`config.mk`:
```
export PLATFORM = asap7
export DESIGN_NAME = branch_resolve_queue_flat
export DESIGN_NICKNAME = d
export VERILOG_FILES = /design/src/rtl/branch_resolve_queue_if.sv /design/src/rtl/branch_resolve_queue.sv /design/src/flat_wrapper.sv
export SDC_FILE = /design/constraint.sdc
export NUM_CORES = 1
export LEC_CHECK = 0
export BUFFER_PORTS_ARGS = -buffer_cell BUFx2_ASAP7_75t_R
export CORE_MARGIN = 3
export CORE_UTILIZATION = 49
export CORNER = WC
export CTS_BUF_LIST = BUFx8_ASAP7_75t_R BUFx16f_ASAP7_75t_R
export DETAILED_ROUTE_END_ITERATION = 6
export MAX_ROUTING_LAYER = M5
export PLACE_DENSITY = 0.81
export SKIP_LAST_GASP = 1
export SYNTH_ARGS = -nofsm -noshare
export SYNTH_HDL_FRONTEND = slang
export SYNTH_SLANG_ARGS = --single-unit
```
`constraint.sdc`:
```
# times in ps, capacitances in fF
create_clock -name clk -period 410 [get_ports clk]
set_clock_uncertainty 5 [all_clocks]
set_input_delay 20.5 -clock clk [delete_from_list [all_inputs] [get_ports clk]]
set_output_delay 20.5 -clock clk [all_outputs]
set_load 0.5 [all_outputs]
```
`src/rtl/branch_resolve_queue_if.sv`:
```
// Handshake bundle between the branch predictor front end and the branch resolve queue.
// The slave side is the queue; the master side is whoever pushes predictions and resolves branches.
interface branch_resolve_queue_if #(
  parameter int PTR_W = 2,
  parameter int CNT_W = 16
);
  logic             pred_valid;
  logic             pred_bit;
  logic             pred_ready;
  logic             resolve_valid;
  logic             resolve_taken;
  logic             upd_valid;
  logic             upd_taken;
  logic             mispredict;
  logic             resolve_err;
  logic [PTR_W:0]   occupancy;
  logic [CNT_W-1:0] total_cnt;
  logic [CNT_W-1:0] miss_cnt;

  modport master (
    output pred_valid, pred_bit, resolve_valid, resolve_taken,
    input  pred_ready, upd_valid, upd_taken, mispredict, resolve_err,
           occupancy, total_cnt, miss_cnt
  );

  modport slave (
    input  pred_valid, pred_bit, resolve_valid, resolve_taken,
    output pred_ready, upd_valid, upd_taken, mispredict, resolve_err,
           occupancy, total_cnt, miss_cnt
  );
endinterface

```
`src/rtl/branch_resolve_queue.sv`:
```
// In-order queue of predicted branch directions; compares each against its resolved outcome.
// Define BRQ_STATS_EN to build saturating hit/miss statistics counters.
module branch_resolve_queue #(
  parameter int DEPTH = 4,
  parameter int PTR_W = 2,
  parameter int CNT_W = 16
) (
  input  logic                  clk,
  input  logic                  rst,
  input  logic                  flush,
  branch_resolve_queue_if.slave brq
);
  localparam logic [PTR_W:0] FULL_OCC = (PTR_W+1)'(DEPTH);
  localparam logic [PTR_W:0] ONE_OCC  = (PTR_W+1)'(1);
  localparam logic [PTR_W-1:0] ONE_PTR = PTR_W'(1);

  logic [DEPTH-1:0] mem;
  logic [PTR_W-1:0] wptr;
  logic [PTR_W-1:0] rptr;
  logic [PTR_W:0]   occ;
  logic             push;
  logic             pop;
  logic             empty;

  assign empty          = (occ == '0);
  assign brq.pred_ready = (occ != FULL_OCC);
  assign brq.occupancy  = occ;
  // Fullness is judged before any same-cycle pop, so a pop never makes room for a push.
  assign push = brq.pred_valid && brq.pred_ready && !flush;
  assign pop  = brq.resolve_valid && !empty && !flush;

  // Storage needs no reset; only entries between rptr and wptr are ever read.
  always_ff @(posedge clk) begin
    if (!rst && push) mem[wptr] <= brq.pred_bit;
  end

  always_ff @(posedge clk) begin
    if (rst || flush) begin
      wptr            <= '0;
      rptr            <= '0;
      occ             <= '0;
      brq.upd_valid   <= 1'b0;
      brq.mispredict  <= 1'b0;
      brq.resolve_err <= 1'b0;
      if (rst) brq.upd_taken <= 1'b0;
    end else begin
      if (push) wptr <= wptr + ONE_PTR;
      if (pop)  rptr <= rptr + ONE_PTR;
      case ({push, pop})
        2'b10:   occ <= occ + ONE_OCC;
        2'b01:   occ <= occ - ONE_OCC;
        default: occ <= occ;
      endcase
      brq.upd_valid   <= pop;
      brq.mispredict  <= pop && (mem[rptr] != brq.resolve_taken);
      brq.resolve_err <= brq.resolve_valid && empty;
      if (pop) brq.upd_taken <= brq.resolve_taken;
    end
  end

`ifdef BRQ_STATS_EN
  logic [CNT_W-1:0] total_q;
  logic [CNT_W-1:0] miss_q;

  // Flush keeps the statistics; only reset clears them.
  always_ff @(posedge clk) begin
    if (rst) begin
      total_q <= '0;
      miss_q  <= '0;
    end else if (pop) begin
      if (total_q != '1) total_q <= total_q + CNT_W'(1);
      if ((mem[rptr] != brq.resolve_taken) && (miss_q != '1)) miss_q <= miss_q + CNT_W'(1);
    end
  end

  assign brq.total_cnt = total_q;
  assign brq.miss_cnt  = miss_q;
`else
  assign brq.total_cnt = '0;
  assign brq.miss_cnt  = '0;
`endif
endmodule

```
`src/flat_wrapper.sv`:
```
// flat-port wrapper written by rule: the top's interface ports become plain ports
module branch_resolve_queue_flat 
#(
  parameter int DEPTH = 4,
  parameter int PTR_W = 2,
  parameter int CNT_W = 16
)
  (clk, rst, flush, brq_pred_valid, brq_pred_bit, brq_resolve_valid, brq_resolve_taken, brq_pred_ready, brq_upd_valid, brq_upd_taken, brq_mispredict, brq_resolve_err, brq_occupancy, brq_total_cnt, brq_miss_cnt);
  branch_resolve_queue_if #(.PTR_W(PTR_W), .CNT_W(CNT_W)) brq_i ();
  input  logic clk;
  input  logic rst;
  input  logic flush;
  input wire logic [$bits(brq_i.pred_valid)-1:0] brq_pred_valid;
  input wire logic [$bits(brq_i.pred_bit)-1:0] brq_pred_bit;
  input wire logic [$bits(brq_i.resolve_valid)-1:0] brq_resolve_valid;
  input wire logic [$bits(brq_i.resolve_taken)-1:0] brq_resolve_taken;
  output wire logic [$bits(brq_i.pred_ready)-1:0] brq_pred_ready;
  output wire logic [$bits(brq_i.upd_valid)-1:0] brq_upd_valid;
  output wire logic [$bits(brq_i.upd_taken)-1:0] brq_upd_taken;
  output wire logic [$bits(brq_i.mispredict)-1:0] brq_mispredict;
  output wire logic [$bits(brq_i.resolve_err)-1:0] brq_resolve_err;
  output wire logic [$bits(brq_i.occupancy)-1:0] brq_occupancy;
  output wire logic [$bits(brq_i.total_cnt)-1:0] brq_total_cnt;
  output wire logic [$bits(brq_i.miss_cnt)-1:0] brq_miss_cnt;
  assign brq_i.pred_valid = brq_pred_valid;
  assign brq_i.pred_bit = brq_pred_bit;
  assign brq_i.resolve_valid = brq_resolve_valid;
  assign brq_i.resolve_taken = brq_resolve_taken;
  assign brq_pred_ready = brq_i.pred_ready;
  assign brq_upd_valid = brq_i.upd_valid;
  assign brq_upd_taken = brq_i.upd_taken;
  assign brq_mispredict = brq_i.mispredict;
  assign brq_resolve_err = brq_i.resolve_err;
  assign brq_occupancy = brq_i.occupancy;
  assign brq_total_cnt = brq_i.total_cnt;
  assign brq_miss_cnt = brq_i.miss_cnt;
  branch_resolve_queue #(.DEPTH(DEPTH), .PTR_W(PTR_W), .CNT_W(CNT_W)) u_core (.clk(clk), .rst(rst), .flush(flush), .brq(brq_i));
endmodule
```
---- Word level (Yosys, flattened, before mapping) ----
Cells that the tools add are included.
word-level totals
  flip-flop bits (word level) ............. 15
  input port bits ......................... 7
  output and inout port bits .............. 40
  logic and storage cells ................. 45
operators by class
  add/subtract/negate cells ............... 4
  order comparisons ....................... 3
  equality and inequality tests ........... 5
  muxes and demuxes ....................... 9
  reductions and logical operators ........ 16
operator list
  kind                                                                                  count
  1-bit logical AND                                                                     8
  2-bit by 3-bit < comparator with 1-bit output (second input constant)                 2
  3-bit case mux with 2 select lines                                                    1
  1-bit two-way mux                                                                     5
  2-bit by 1-bit adder with 2-bit output (second input constant)                        2
  4-bit bitwise mux                                                                     1
  2-bit nonzero test                                                                    2
  3-bit by 1-bit adder with 3-bit output (second input constant)                        1
  1-bit logical NOT                                                                     3
  3-bit logical NOT                                                                     1
  3-bit != test (second input constant)                                                 1
  3-bit by 1-bit subtractor with 3-bit output (second input constant)                   1
  1-bit binary-select mux with 2-bit select                                             1
  1-bit demux with 2-bit select                                                         1
  2-bit by 1-bit equality test with 1-bit output (second input constant)                1
  2-bit equality test (second input constant)                                           1
  2-bit by 1-bit greater-or-equal comparator with 1-bit output (second input constant)  1
  2-bit != test (second input constant)                                                 1
  2-bit AND reduction                                                                   1
  1-bit logical OR                                                                      1
  1-bit != test                                                                         1

---- Longest topological paths before layout ----
Gate-level depths: netlist of run 1.
  word-level depth ........................ 6
  depth in mapped cells ................... 6
  gate-level depth less buffers ........... 4

---- Least setup slack after synthesis of run 1 ----
No wires, ideal clock.
  kind .................................... register to register
  start point ............................. register u_core.occ[1], in the netlist u_core.brq.occupancy[1]
  end point ............................... register u_core.mem[0]
  setup time .............................. 28.1 ps
  data arrival time ....................... 286.7 ps
  data required time ...................... 376.9 ps
  slack ................................... 90.2 ps
  cell stages (with the launch flop) ...... 7
  path buffers ............................ 2
  period minus slack after synthesis ...... 319.8 ps
  cells stage by stage .................... DFFHQNx1 BUFx6f NAND2x1 OA211x2 BUFx6f AND5x1 AO21x2
on the way
  word-level cells in the longest chain between the ends .. 4
RTL lines
  item                             line                        source
  start: declaration               branch_resolve_queue.sv:20  logic [PTR_W:0] occ;
  start signal: assignment         branch_resolve_queue.sv:50  2'b10: occ <= occ + ONE_OCC;
  start signal: assignment         branch_resolve_queue.sv:51  2'b01: occ <= occ - ONE_OCC;
  3-bit != test                    branch_resolve_queue.sv:26  assign brq.pred_ready = (occ != FULL_OCC);
  1-bit logical AND (2 in series)  branch_resolve_queue.sv:29  assign push = brq.pred_valid && brq.pred_ready && !flush;
  1-bit logical AND                branch_resolve_queue.sv:34  if (!rst && push) mem[wptr] <= brq.pred_bit;
  end signal: indexed assignment   branch_resolve_queue.sv:34
  end: declaration                 branch_resolve_queue.sv:17  logic [DEPTH-1:0] mem;
Every way passes these cells.
A chain may end at the register's enable or synchronous reset.

---- Worst setup path in the final report of run 1 ----
  start point ............................. register u_core.occ[0], in the netlist u_core.brq.occupancy[0]
  end point ............................... register u_core.rptr[0]
on the way
  word-level cells in the longest chain between the ends .. 4
RTL lines
  item                             line                        source
  3-bit logical NOT                branch_resolve_queue.sv:25  assign empty = (occ == '0);
  1-bit logical NOT                branch_resolve_queue.sv:30  assign pop = brq.resolve_valid && !empty && !flush;
  1-bit logical AND (2 in series)  branch_resolve_queue.sv:30
  end signal: assignment           branch_resolve_queue.sv:48  if (pop) rptr <= rptr + ONE_PTR;
  end: declaration                 branch_resolve_queue.sv:19  logic [PTR_W-1:0] rptr;
Every way passes these cells.

==> flow_metrics.env, run 1 <==
export IMPL_outcome="completed"
export IMPL_cts_tree="built"
export IMPL_multiInputGateArea_um2=6.24
export IMPL_fin_crit_ps=341
export IMPL_stdcell_count=182
export IMPL_use_m2_pct=4.41
export IMPL_place_hpwl_um=290
export IMPL_relSlewSlack_pct=64.8
export IMPL_synth_compound_area_share_pct=15.7
export IMPL_final_design_area_no_fill_um2=15.7
export IMPL_cts_setup_buffers=0
export IMPL_yosysUniqueCellTypes=28
export IMPL_yosysWarnings=1
export IMPL_cp_max_fo=8
export IMPL_fp_dieW_um=11.5
export IMPL_cp_arrival_ps=381
export IMPL_required_ps=449
export IMPL_cts_made_buffers=3
export IMPL_place_inst=176
export IMPL_grt_start_max_net_pins=10
export IMPL_overflow=0
export IMPL_synth_seq_cells=15
export IMPL_grt_pass1_wl_um=487
export IMPL_globalRoutem3Util_pct=6.32
export IMPL_rsz0062_at_grt="no"
export IMPL_synth_cell_area_um2=14.7
export IMPL_postPlaceCellArea_um2=15.0
export IMPL_hold_viol=0
export IMPL_dp_slack_ps=63.8
export IMPL_coreArea_um2=27.7
export IMPL_yosys_area_share_simple_pct=24.6
export IMPL_diodes=0
export IMPL_seq_area_um2=4.37
export IMPL_fillCellCount=140
export IMPL_drv_slew=0
export IMPL_cpPeakStageDelay_ps=119
export IMPL_final_util_pct=56.8
export IMPL_syn_mean_instance_area_um2=0.111
export IMPL_port_buffers=14
export IMPL_clk_pin_slew_ps=19
export IMPL_fin_tns_setup_ps=0
export IMPL_vias=993
export IMPL_route_detailed_drc=0
export IMPL_via_per_inst=5.46
export IMPL_drtIter0Drc=39
export IMPL_fp_row_count=19
export IMPL_p_total_mw=0.0805
export IMPL_place_congestion=0.508
export IMPL_ios=47
export IMPL_first_pass_iters=3
export IMPL_cts_max_level=1
export IMPL_fmax_mhz=2930
export IMPL_die_area_um2=132
export IMPL_syn2layout_area_growth_pct=7.15
export IMPL_tightest_slew_ps=113
export IMPL_whs_ps=14.9
export IMPL_yosysSeqAreaShare_pct=29.8
export IMPL_path_cells="AND3x2 -> OR3x1 -> XOR2x2 -> AND2x2"
export IMPL_wl_per_cell_um=1.83
export IMPL_fin_crit_sh_pct=83.2
export IMPL_slowest_stage="DFFHQNx1"
export IMPL_root_buffer="BUFx8"
export IMPL_start_kind="register"
export IMPL_setup_violations=0
export IMPL_clock_latency_ps=61
export IMPL_start_util_pct=53.0
export IMPL_nets=152
export IMPL_crit_type="reg -> reg"
export IMPL_powerDensity_mw_per_mm2=5120
export IMPL_use_m4_pct=2.62
export IMPL_cellLeakagePower_nw=178
export IMPL_ctsHoldBuffers=2
export IMPL_grtUsageTotal_pct=3.82
export IMPL_grt_pass1_vias=917
export IMPL_postRouteAntennaNets=0
export IMPL_max_vdd_ir_drop_mv=3.75
export IMPL_final_common_cell="TIELOx1"
export IMPL_layout_setup_ws_ps=68.8
export IMPL_top_usage_layer="M3"
export IMPL_layout_common_cells="TIELOx1 (32), INVx1 (17), BUFx2 (16), DFFHQNx1 (15), OR4x1 (7)"
export IMPL_syn_inst=132
export IMPL_drv_cap=0
export IMPL_dieHeight_um=11.5
export IMPL_cts_buffer_depth=2
export IMPL_cts_sinks=15
export IMPL_cts_resized=0
export IMPL_wirelength_um=333
export IMPL_cp_end_kind="register"
export IMPL_synth_comb_area_leader="buffers and inverters"
export IMPL_min_path_type="in -> reg"
export IMPL_drive_above_1_share_pct=30.6
export IMPL_synth_xor_area_share_pct=2.18
export IMPL_synth_fa_ha_area_share_pct=0
-- path summary, 6_finish.rpt --
path	slack [ps]	from	depth (start not counted)	to
max	69	u_core.brq.occupancy[0]	4	u_core.rptr[0]
min	15	brq_resolve_taken	4	u_core.brq.mispredict
max reg2reg	69	u_core.brq.occupancy[0]	4	u_core.rptr[0]
min reg2reg	97	u_core.brq.upd_taken	2	u_core.brq.upd_taken
-- metal layers --
layer / part of all wire [%] / wire, um / vias to the layer above
M7: 0 / 0 / -
M6: 0 / 0 / 0
M5: 6.3 / 21 / 0
M4: 14 / 48 / 32
M3: 51 / 169 / 82
M2: 28 / 94 / 482
M1: - / - / 397
-- kinds of logic (layout without fill, tap and decap cells) --
| group | after synthesis | in the layout |
|---|---|---|
| AOI/OAI and AO/OA | 19 | 19 |
| xor gates and xnor gates | 2 | 2 |
| buffers and inverters | 58 | 39 |
| DFF | 15 | 15 |
| other | 1 | 32 |
| and+or+nand+nor | 37 | 37 |
-- report_power, final --
part	internal [mW]	switching, mW
Sequential	0.0365	0.00119
Combinational	0.00546	0.00651
Clock	0.0198	0.0109
-- final cells by class --
type                    count  share of cell area [%]
well taps                  38                    7.04
tie cells                  32                    8.90
multi-input cells          58                    39.7
repair buffers             16                    7.41
clock inverters             1                   0.278
clock buffers               3                    3.34
flip-flops and latches     15                    27.8
inverters                  19                    5.56
-- critical path, delay by kind of cell, from the launching register on --
| family | cells | cell delay [ps] |
|---|---|---|
| xor gates and xnor gates | 1 | 57 |
| DFF | 1 | 119 |
| and+or+nand+nor | 3 | 143 |
-- Yosys cell counts (all sizes together) --
cell type  instances  area (um2)
AO32               1       0.117
NOR2               2       0.233
DFFHQN            15        4.37
TIELO              1      0.0437
AND2               5       0.437
AND3               6       0.539
BUF               39        3.15
OA211              5       0.583
INV               19       0.875
AO31               1       0.233
AND5               4       0.467
AND4               1       0.102
XNOR2              1       0.160
OR3                6       0.525
AO21               7       0.685
XOR2               1       0.160
OR4                7       0.714
OAI21              3       0.350
NAND3              1       0.160
NAND2              5       0.437
OA21               1       0.102
AO211              1       0.233
-- flip-flops by register name (all words and copies together), names as in the netlist --
signal / count
u_core.brq.occupancy: 3
u_core.brq.upd_valid: 1
u_core.wptr: 2
u_core.brq.upd_taken: 1
u_core.rptr: 2
u_core.brq.mispredict: 1
u_core.brq.resolve_err: 1
u_core.mem: 4
(Power assumes the default switching activity.)
==> inputs of run 2 (changes only) <==
Clock period 410 ps to 330 ps, I/O delays scaled along.
==> flow_metrics.env, run 2 (synthesis gave the netlist of run 1 again) <==
export IMPL_rsz0062_at_grt="no"
export IMPL_m2Wirelength_um=106
export IMPL_stdcell_count=188
export IMPL_cp_max_fo=5
export IMPL_die_area_um2=132
export IMPL_globalRoutem3Util_pct=6.34
export IMPL_p_int_mw=0.0772
export IMPL_fin_crit_ps=322
export IMPL_place_inst=181
export IMPL_fin_tns_setup_ps=0
export IMPL_cts_made_buffers=3
export IMPL_setup_violations=0
export IMPL_fmax_mhz=3100
export IMPL_grtUsageTotal_pct=4.03
export IMPL_layout_common_cells="TIELOx1 (32), BUFx2 (21), INVx1 (17), DFFHQNx1 (15), OR4x1 (7)"
export IMPL_p_sw_mw=0.0237
export IMPL_r2r_setup_slack_ps=8
export IMPL_diodes=0
export IMPL_min_path_type="in -> reg"
export IMPL_required_ps=383
export IMPL_cp_end_kind="register"
export IMPL_route_detailed_drc=0
export IMPL_vias=983
export IMPL_max_vdd_ir_drop_mv=3.27
export IMPL_p_sw_share_pct=23.4
export IMPL_root_buffer="BUFx8"
export IMPL_worst_path_buf_inv=2
export IMPL_wirelength_um=337
export IMPL_nets=158
export IMPL_hold_viol=0
export IMPL_tightest_slew_ps=102
export IMPL_fp_dieW_um=11.5
export IMPL_cts_tree="built"
export IMPL_place_congestion=0.522
export IMPL_pwr_share_seq_pct=46.0
export IMPL_start_util_pct=53.0
export IMPL_place_hpwl_um=297
export IMPL_drive_above_1_share_pct=33.3
export IMPL_via_per_inst=5.23
export IMPL_worstHoldEndpoint="u_core.brq.mispredict"
export IMPL_cellLeakagePower_nw=188
export IMPL_dr_wl_m3_um=159
export IMPL_drtIter0Drc=7
export IMPL_relSlewSlack_pct=68.1
export IMPL_r2r_cells=5
export IMPL_slowest_stage="DFFHQNx1"
export IMPL_fp_row_count=19
export IMPL_p_clk_share_pct=38.1
export IMPL_ios=47
export IMPL_largest_reg_flops=4
export IMPL_path_cells="BUFx3 -> INVx2 -> OR4x1 -> OA211x2 -> AO21x2"
export IMPL_outcome="completed"
export IMPL_cts_max_level=1
export IMPL_coreArea_um2=27.7
export IMPL_wl_m4_um=37
export IMPL_grt_pass1_vias=937
export IMPL_crit_family="flip-flops"
export IMPL_r2r_start="u_core.brq.occupancy[0]"
export IMPL_final_common_cell="TIELOx1"
export IMPL_postRouteAntennaNets=0
export IMPL_clock_latency_ps=61
export IMPL_r2r_end="u_core.brq.occupancy[1]"
export IMPL_grt_pass1_wl_um=507
export IMPL_wl_per_cell_um=1.79
export IMPL_port_buffers=14
export IMPL_fin_crit_sh_pct=97.7
export IMPL_start_kind="register"
export IMPL_hold_depth=4
export IMPL_use_m4_pct=2.08
export IMPL_drv_cap=0
export IMPL_cp_arrival_ps=375
export IMPL_syn2layout_area_growth_pct=10.2
export IMPL_powerDensity_mw_per_mm2=6240
export IMPL_use_m2_pct=5.06
export IMPL_top_register="u_core.mem"
export IMPL_cpPeakStageDelay_ps=100
export IMPL_crit_type="reg -> reg"
export IMPL_cts_sinks=15
export IMPL_top_usage_layer="M3"
export IMPL_first_pass_iters=2
export IMPL_cts_buffer_depth=2
export IMPL_clk_pin_slew_ps=19
export IMPL_combPwrFrac_pct=15.9
export IMPL_min_from="brq_resolve_taken"
export IMPL_drv_slew=0
export IMPL_grt_start_max_net_pins=10
export IMPL_overflow=0
export IMPL_dieHeight_um=11.5
-- run 2: cell types whose count changed in the layout (fill, tap and decap cells not counted), sizes merged --
cell	before	now
BUF	19	25
-- run 2: timing repair --
action	CTS	global route
setup endpoints to repair	1	1
setup buffers	1	0
gates resized for setup	0	1
hold buffers	2	0
hold endpoints to repair	4	0
-- run 2: layer usage --
layer | vias to the layer above | part of all wire (%)
M7 | - | 0
M3 | 72 | 47
M5 | 0 | 9.8
M2 | 467 | 31
M1 | 409 | -
M4 | 35 | 11
M6 | 0 | 0
-- run 2: metrics by stage --
stage / hold slack, ps / utilization, % / area [um2] / total power [mW] / setup slack [ps]
after detailed placement: 54.3 / 55.5 / 15.4 / 0.0627 / -0.766
after CTS: 11.0 / 58.4 / 16.2 / 0.101 / 2.21
after floorplan: 14.4 / - / 16.0 / 0.0652 / 10.2
final: 11.1 / 58.4 / 16.2 / 0.101 / 7.58
after global placement: 54.4 / 55.5 / 15.4 / 0.0623 / 5.10
after global routing: 14.0 / 58.4 / 16.2 / 0.104 / 0.913
-- run 2: worst max path at each step --
stage               cells past startpoint                      end                    start
detailed placement                      5  u_core.brq.occupancy[1]  u_core.brq.occupancy[0]
floorplan                               6            u_core.mem[0]  u_core.brq.occupancy[1]
global route                            4            u_core.mem[0]  u_core.brq.occupancy[1]
CTS                                     5  u_core.brq.occupancy[1]  u_core.brq.occupancy[0]
global placement                        5  u_core.brq.occupancy[1]  u_core.brq.occupancy[0]
finish                                  5  u_core.brq.occupancy[1]  u_core.brq.occupancy[0]
-- run 2: cell type report --
class	count	area (um2)
clock inverter	1	0.0437
sequential	15	4.37
inverter	19	0.875
multi-input combinational	58	6.24
tap	38	1.11
timing repair buffer	22	1.62
fill	155	11.5
clock buffer	3	0.525
tie	32	1.40
-- run 2: worst min-delay path: stages --
cell and delay [ps]:
BUFx2 19, BUFx2 27, OAI21x1 11, AND3x1 23
-- run 2: power groups by stage --
stage / combinational (mW) / sequential [mW] / clock [mW]
2_1_floorplan: 0.0177 / 0.0475 / 0
6_report: 0.0160 / 0.0465 / 0.0385
3_3_place_gp: 0.0145 / 0.0478 / 0
4_1_cts: 0.0154 / 0.0465 / 0.0389
3_5_place_dp: 0.0148 / 0.0478 / 0
5_1_grt: 0.0175 / 0.0466 / 0.0404
==> inputs of run 3 (changes only) <==
Settings changed: RECOVER_POWER set to 100.
==> flow_metrics.env, run 3 (synthesis gave the netlist of run 1 again) <==
export IMPL_cellLeakagePower_nw=187
export IMPL_p_int_mw=0.0771
export IMPL_start_util_pct=53.0
export IMPL_nets=158
export IMPL_grt_start_max_net_pins=10
export IMPL_required_ps=383
export IMPL_drv_cap=0
export IMPL_layout_common_cells="TIELOx1 (32), BUFx2 (21), INVx1 (17), DFFHQNx1 (15), OR4x1 (7)"
export IMPL_final_design_area_no_fill_um2=16.2
export IMPL_grt_pass1_vias=937
export IMPL_cp_max_fo=5
export IMPL_fp_dieW_um=11.5
export IMPL_overflow=0
export IMPL_fin_crit_ps=322
export IMPL_wl_per_cell_um=1.79
export IMPL_ios=47
export IMPL_place_congestion=0.522
export IMPL_final_common_cell="TIELOx1"
export IMPL_grtUsageTotal_pct=4.03
export IMPL_start_kind="register"
export IMPL_cp_end_kind="register"
export IMPL_route_detailed_drc=0
export IMPL_die_area_um2=132
export IMPL_max_vdd_ir_drop_mv=3.27
export IMPL_cts_max_level=1
export IMPL_combPwrFrac_pct=15.8
export IMPL_p_clk_share_pct=38.1
export IMPL_cts_made_buffers=3
export IMPL_min_path_type="in -> reg"
export IMPL_powerDensity_mw_per_mm2=6240
export IMPL_fp_row_count=19
export IMPL_first_pass_iters=2
export IMPL_postRouteAntennaNets=0
export IMPL_cts_buffer_depth=2
export IMPL_cts_sinks=15
export IMPL_clock_latency_ps=61
export IMPL_dp_slack_ps=-0.766
export IMPL_rsz0062_at_grt="no"
export IMPL_vias=983
export IMPL_hold_depth=4
export IMPL_hold_viol=0
export IMPL_fin_crit_sh_pct=97.6
export IMPL_drv_slew=0
export IMPL_pwr_share_seq_pct=46.0
export IMPL_relSlewSlack_pct=68.1
export IMPL_tightest_slew_ps=102
export IMPL_coreArea_um2=27.7
export IMPL_grt_pass1_wl_um=507
export IMPL_drive_above_1_share_pct=32.7
export IMPL_via_per_inst=5.23
export IMPL_place_hpwl_um=297
export IMPL_largest_reg_flops=4
export IMPL_drtIter0Drc=7
export IMPL_p_sw_mw=0.0237
export IMPL_postPlaceCellArea_um2=15.4
export IMPL_root_buffer="BUFx8"
export IMPL_p_sw_share_pct=23.4
export IMPL_outcome="completed"
export IMPL_r2r_cells=5
export IMPL_setup_violations=0
export IMPL_layout_setup_ws_ps=7.93
export IMPL_dieHeight_um=11.5
export IMPL_clk_pin_slew_ps=19
export IMPL_diodes=0
export IMPL_crit_type="reg -> reg"
export IMPL_wirelength_um=337
export IMPL_cp_arrival_ps=375
export IMPL_fmax_mhz=3100
export IMPL_cts_tree="built"
export IMPL_top_register="u_core.mem"
export IMPL_syn2layout_area_growth_pct=10.1
export IMPL_port_buffers=14
## run 3: final cells by class
type / count / area (um2)
fill: 156 / 11.5
multi-input combinational: 58 / 6.23
sequential: 15 / 4.37
timing repair buffer: 22 / 1.62
tie: 32 / 1.40
tap: 38 / 1.11
inverter: 19 / 0.875
clock buffer: 3 / 0.525
clock inverter: 1 / 0.0437
## run 3: repair_timing
action,4_1_cts,5_1_grt
hold buffers,2,0
endpoints found under the setup margin,1,1
endpoints found under the hold margin,4,0
pin swaps,0,0
setup buffers,1,0
gates resized for setup,0,1
## run 3: final timing paths
check	from	endpoint	slack, ps
worst max-delay path	u_core.brq.occupancy[0]	u_core.brq.occupancy[1]	8
worst min-delay path	brq_resolve_taken	u_core.brq.mispredict	11
worst max register to register	u_core.brq.occupancy[0]	u_core.brq.occupancy[1]	8
worst min register to register	u_core.brq.upd_taken	u_core.brq.upd_taken	95
## run 3: stage by stage
stage / std cells / hold WS, ps / utilization (%) / power, mW / TNS [ps]
detailed placement: 181 / 54.3 / 55.5 / 0.0627 / -1.24
CTS: 188 / 11.0 / 58.4 / 0.101 / 0
global route: 188 / 14.0 / 58.4 / 0.104 / 0
floorplan: 163 / 14.4 / - / 0.0652 / 0
global placement: 181 / 54.4 / 55.5 / 0.0623 / 0
finish: 188 / 11.1 / 58.4 / 0.101 / 0
## run 3: power by group through the flow
stage	Sequential [mW]	Combinational [mW]	Clock, mW
floorplan	0.0475	0.0177	0
global placement	0.0478	0.0145	0
detailed placement	0.0478	0.0148	0
CTS	0.0465	0.0154	0.0389
global route	0.0466	0.0174	0.0404
finish	0.0465	0.0160	0.0385
## run 3: worst max-delay path: stages (launching register included)
cell and delay, ps:
DFFHQNx1 100, BUFx3 46, INVx2 15, OR4x1 60
OA211x2 53, AO21x2 39
## run 3: routing by layer
| metal | GRT usage [%] | wire, um | vias up |
|---|---|---|---|
| M7 | - | 0 | - |
| M6 | - | 0 | 0 |
| M5 | 1.71 | 33 | 0 |
| M4 | 2.08 | 37 | 35 |
| M3 | 6.34 | 159 | 72 |
| M2 | 5.06 | 106 | 467 |
| M1 | - | - | 409 |
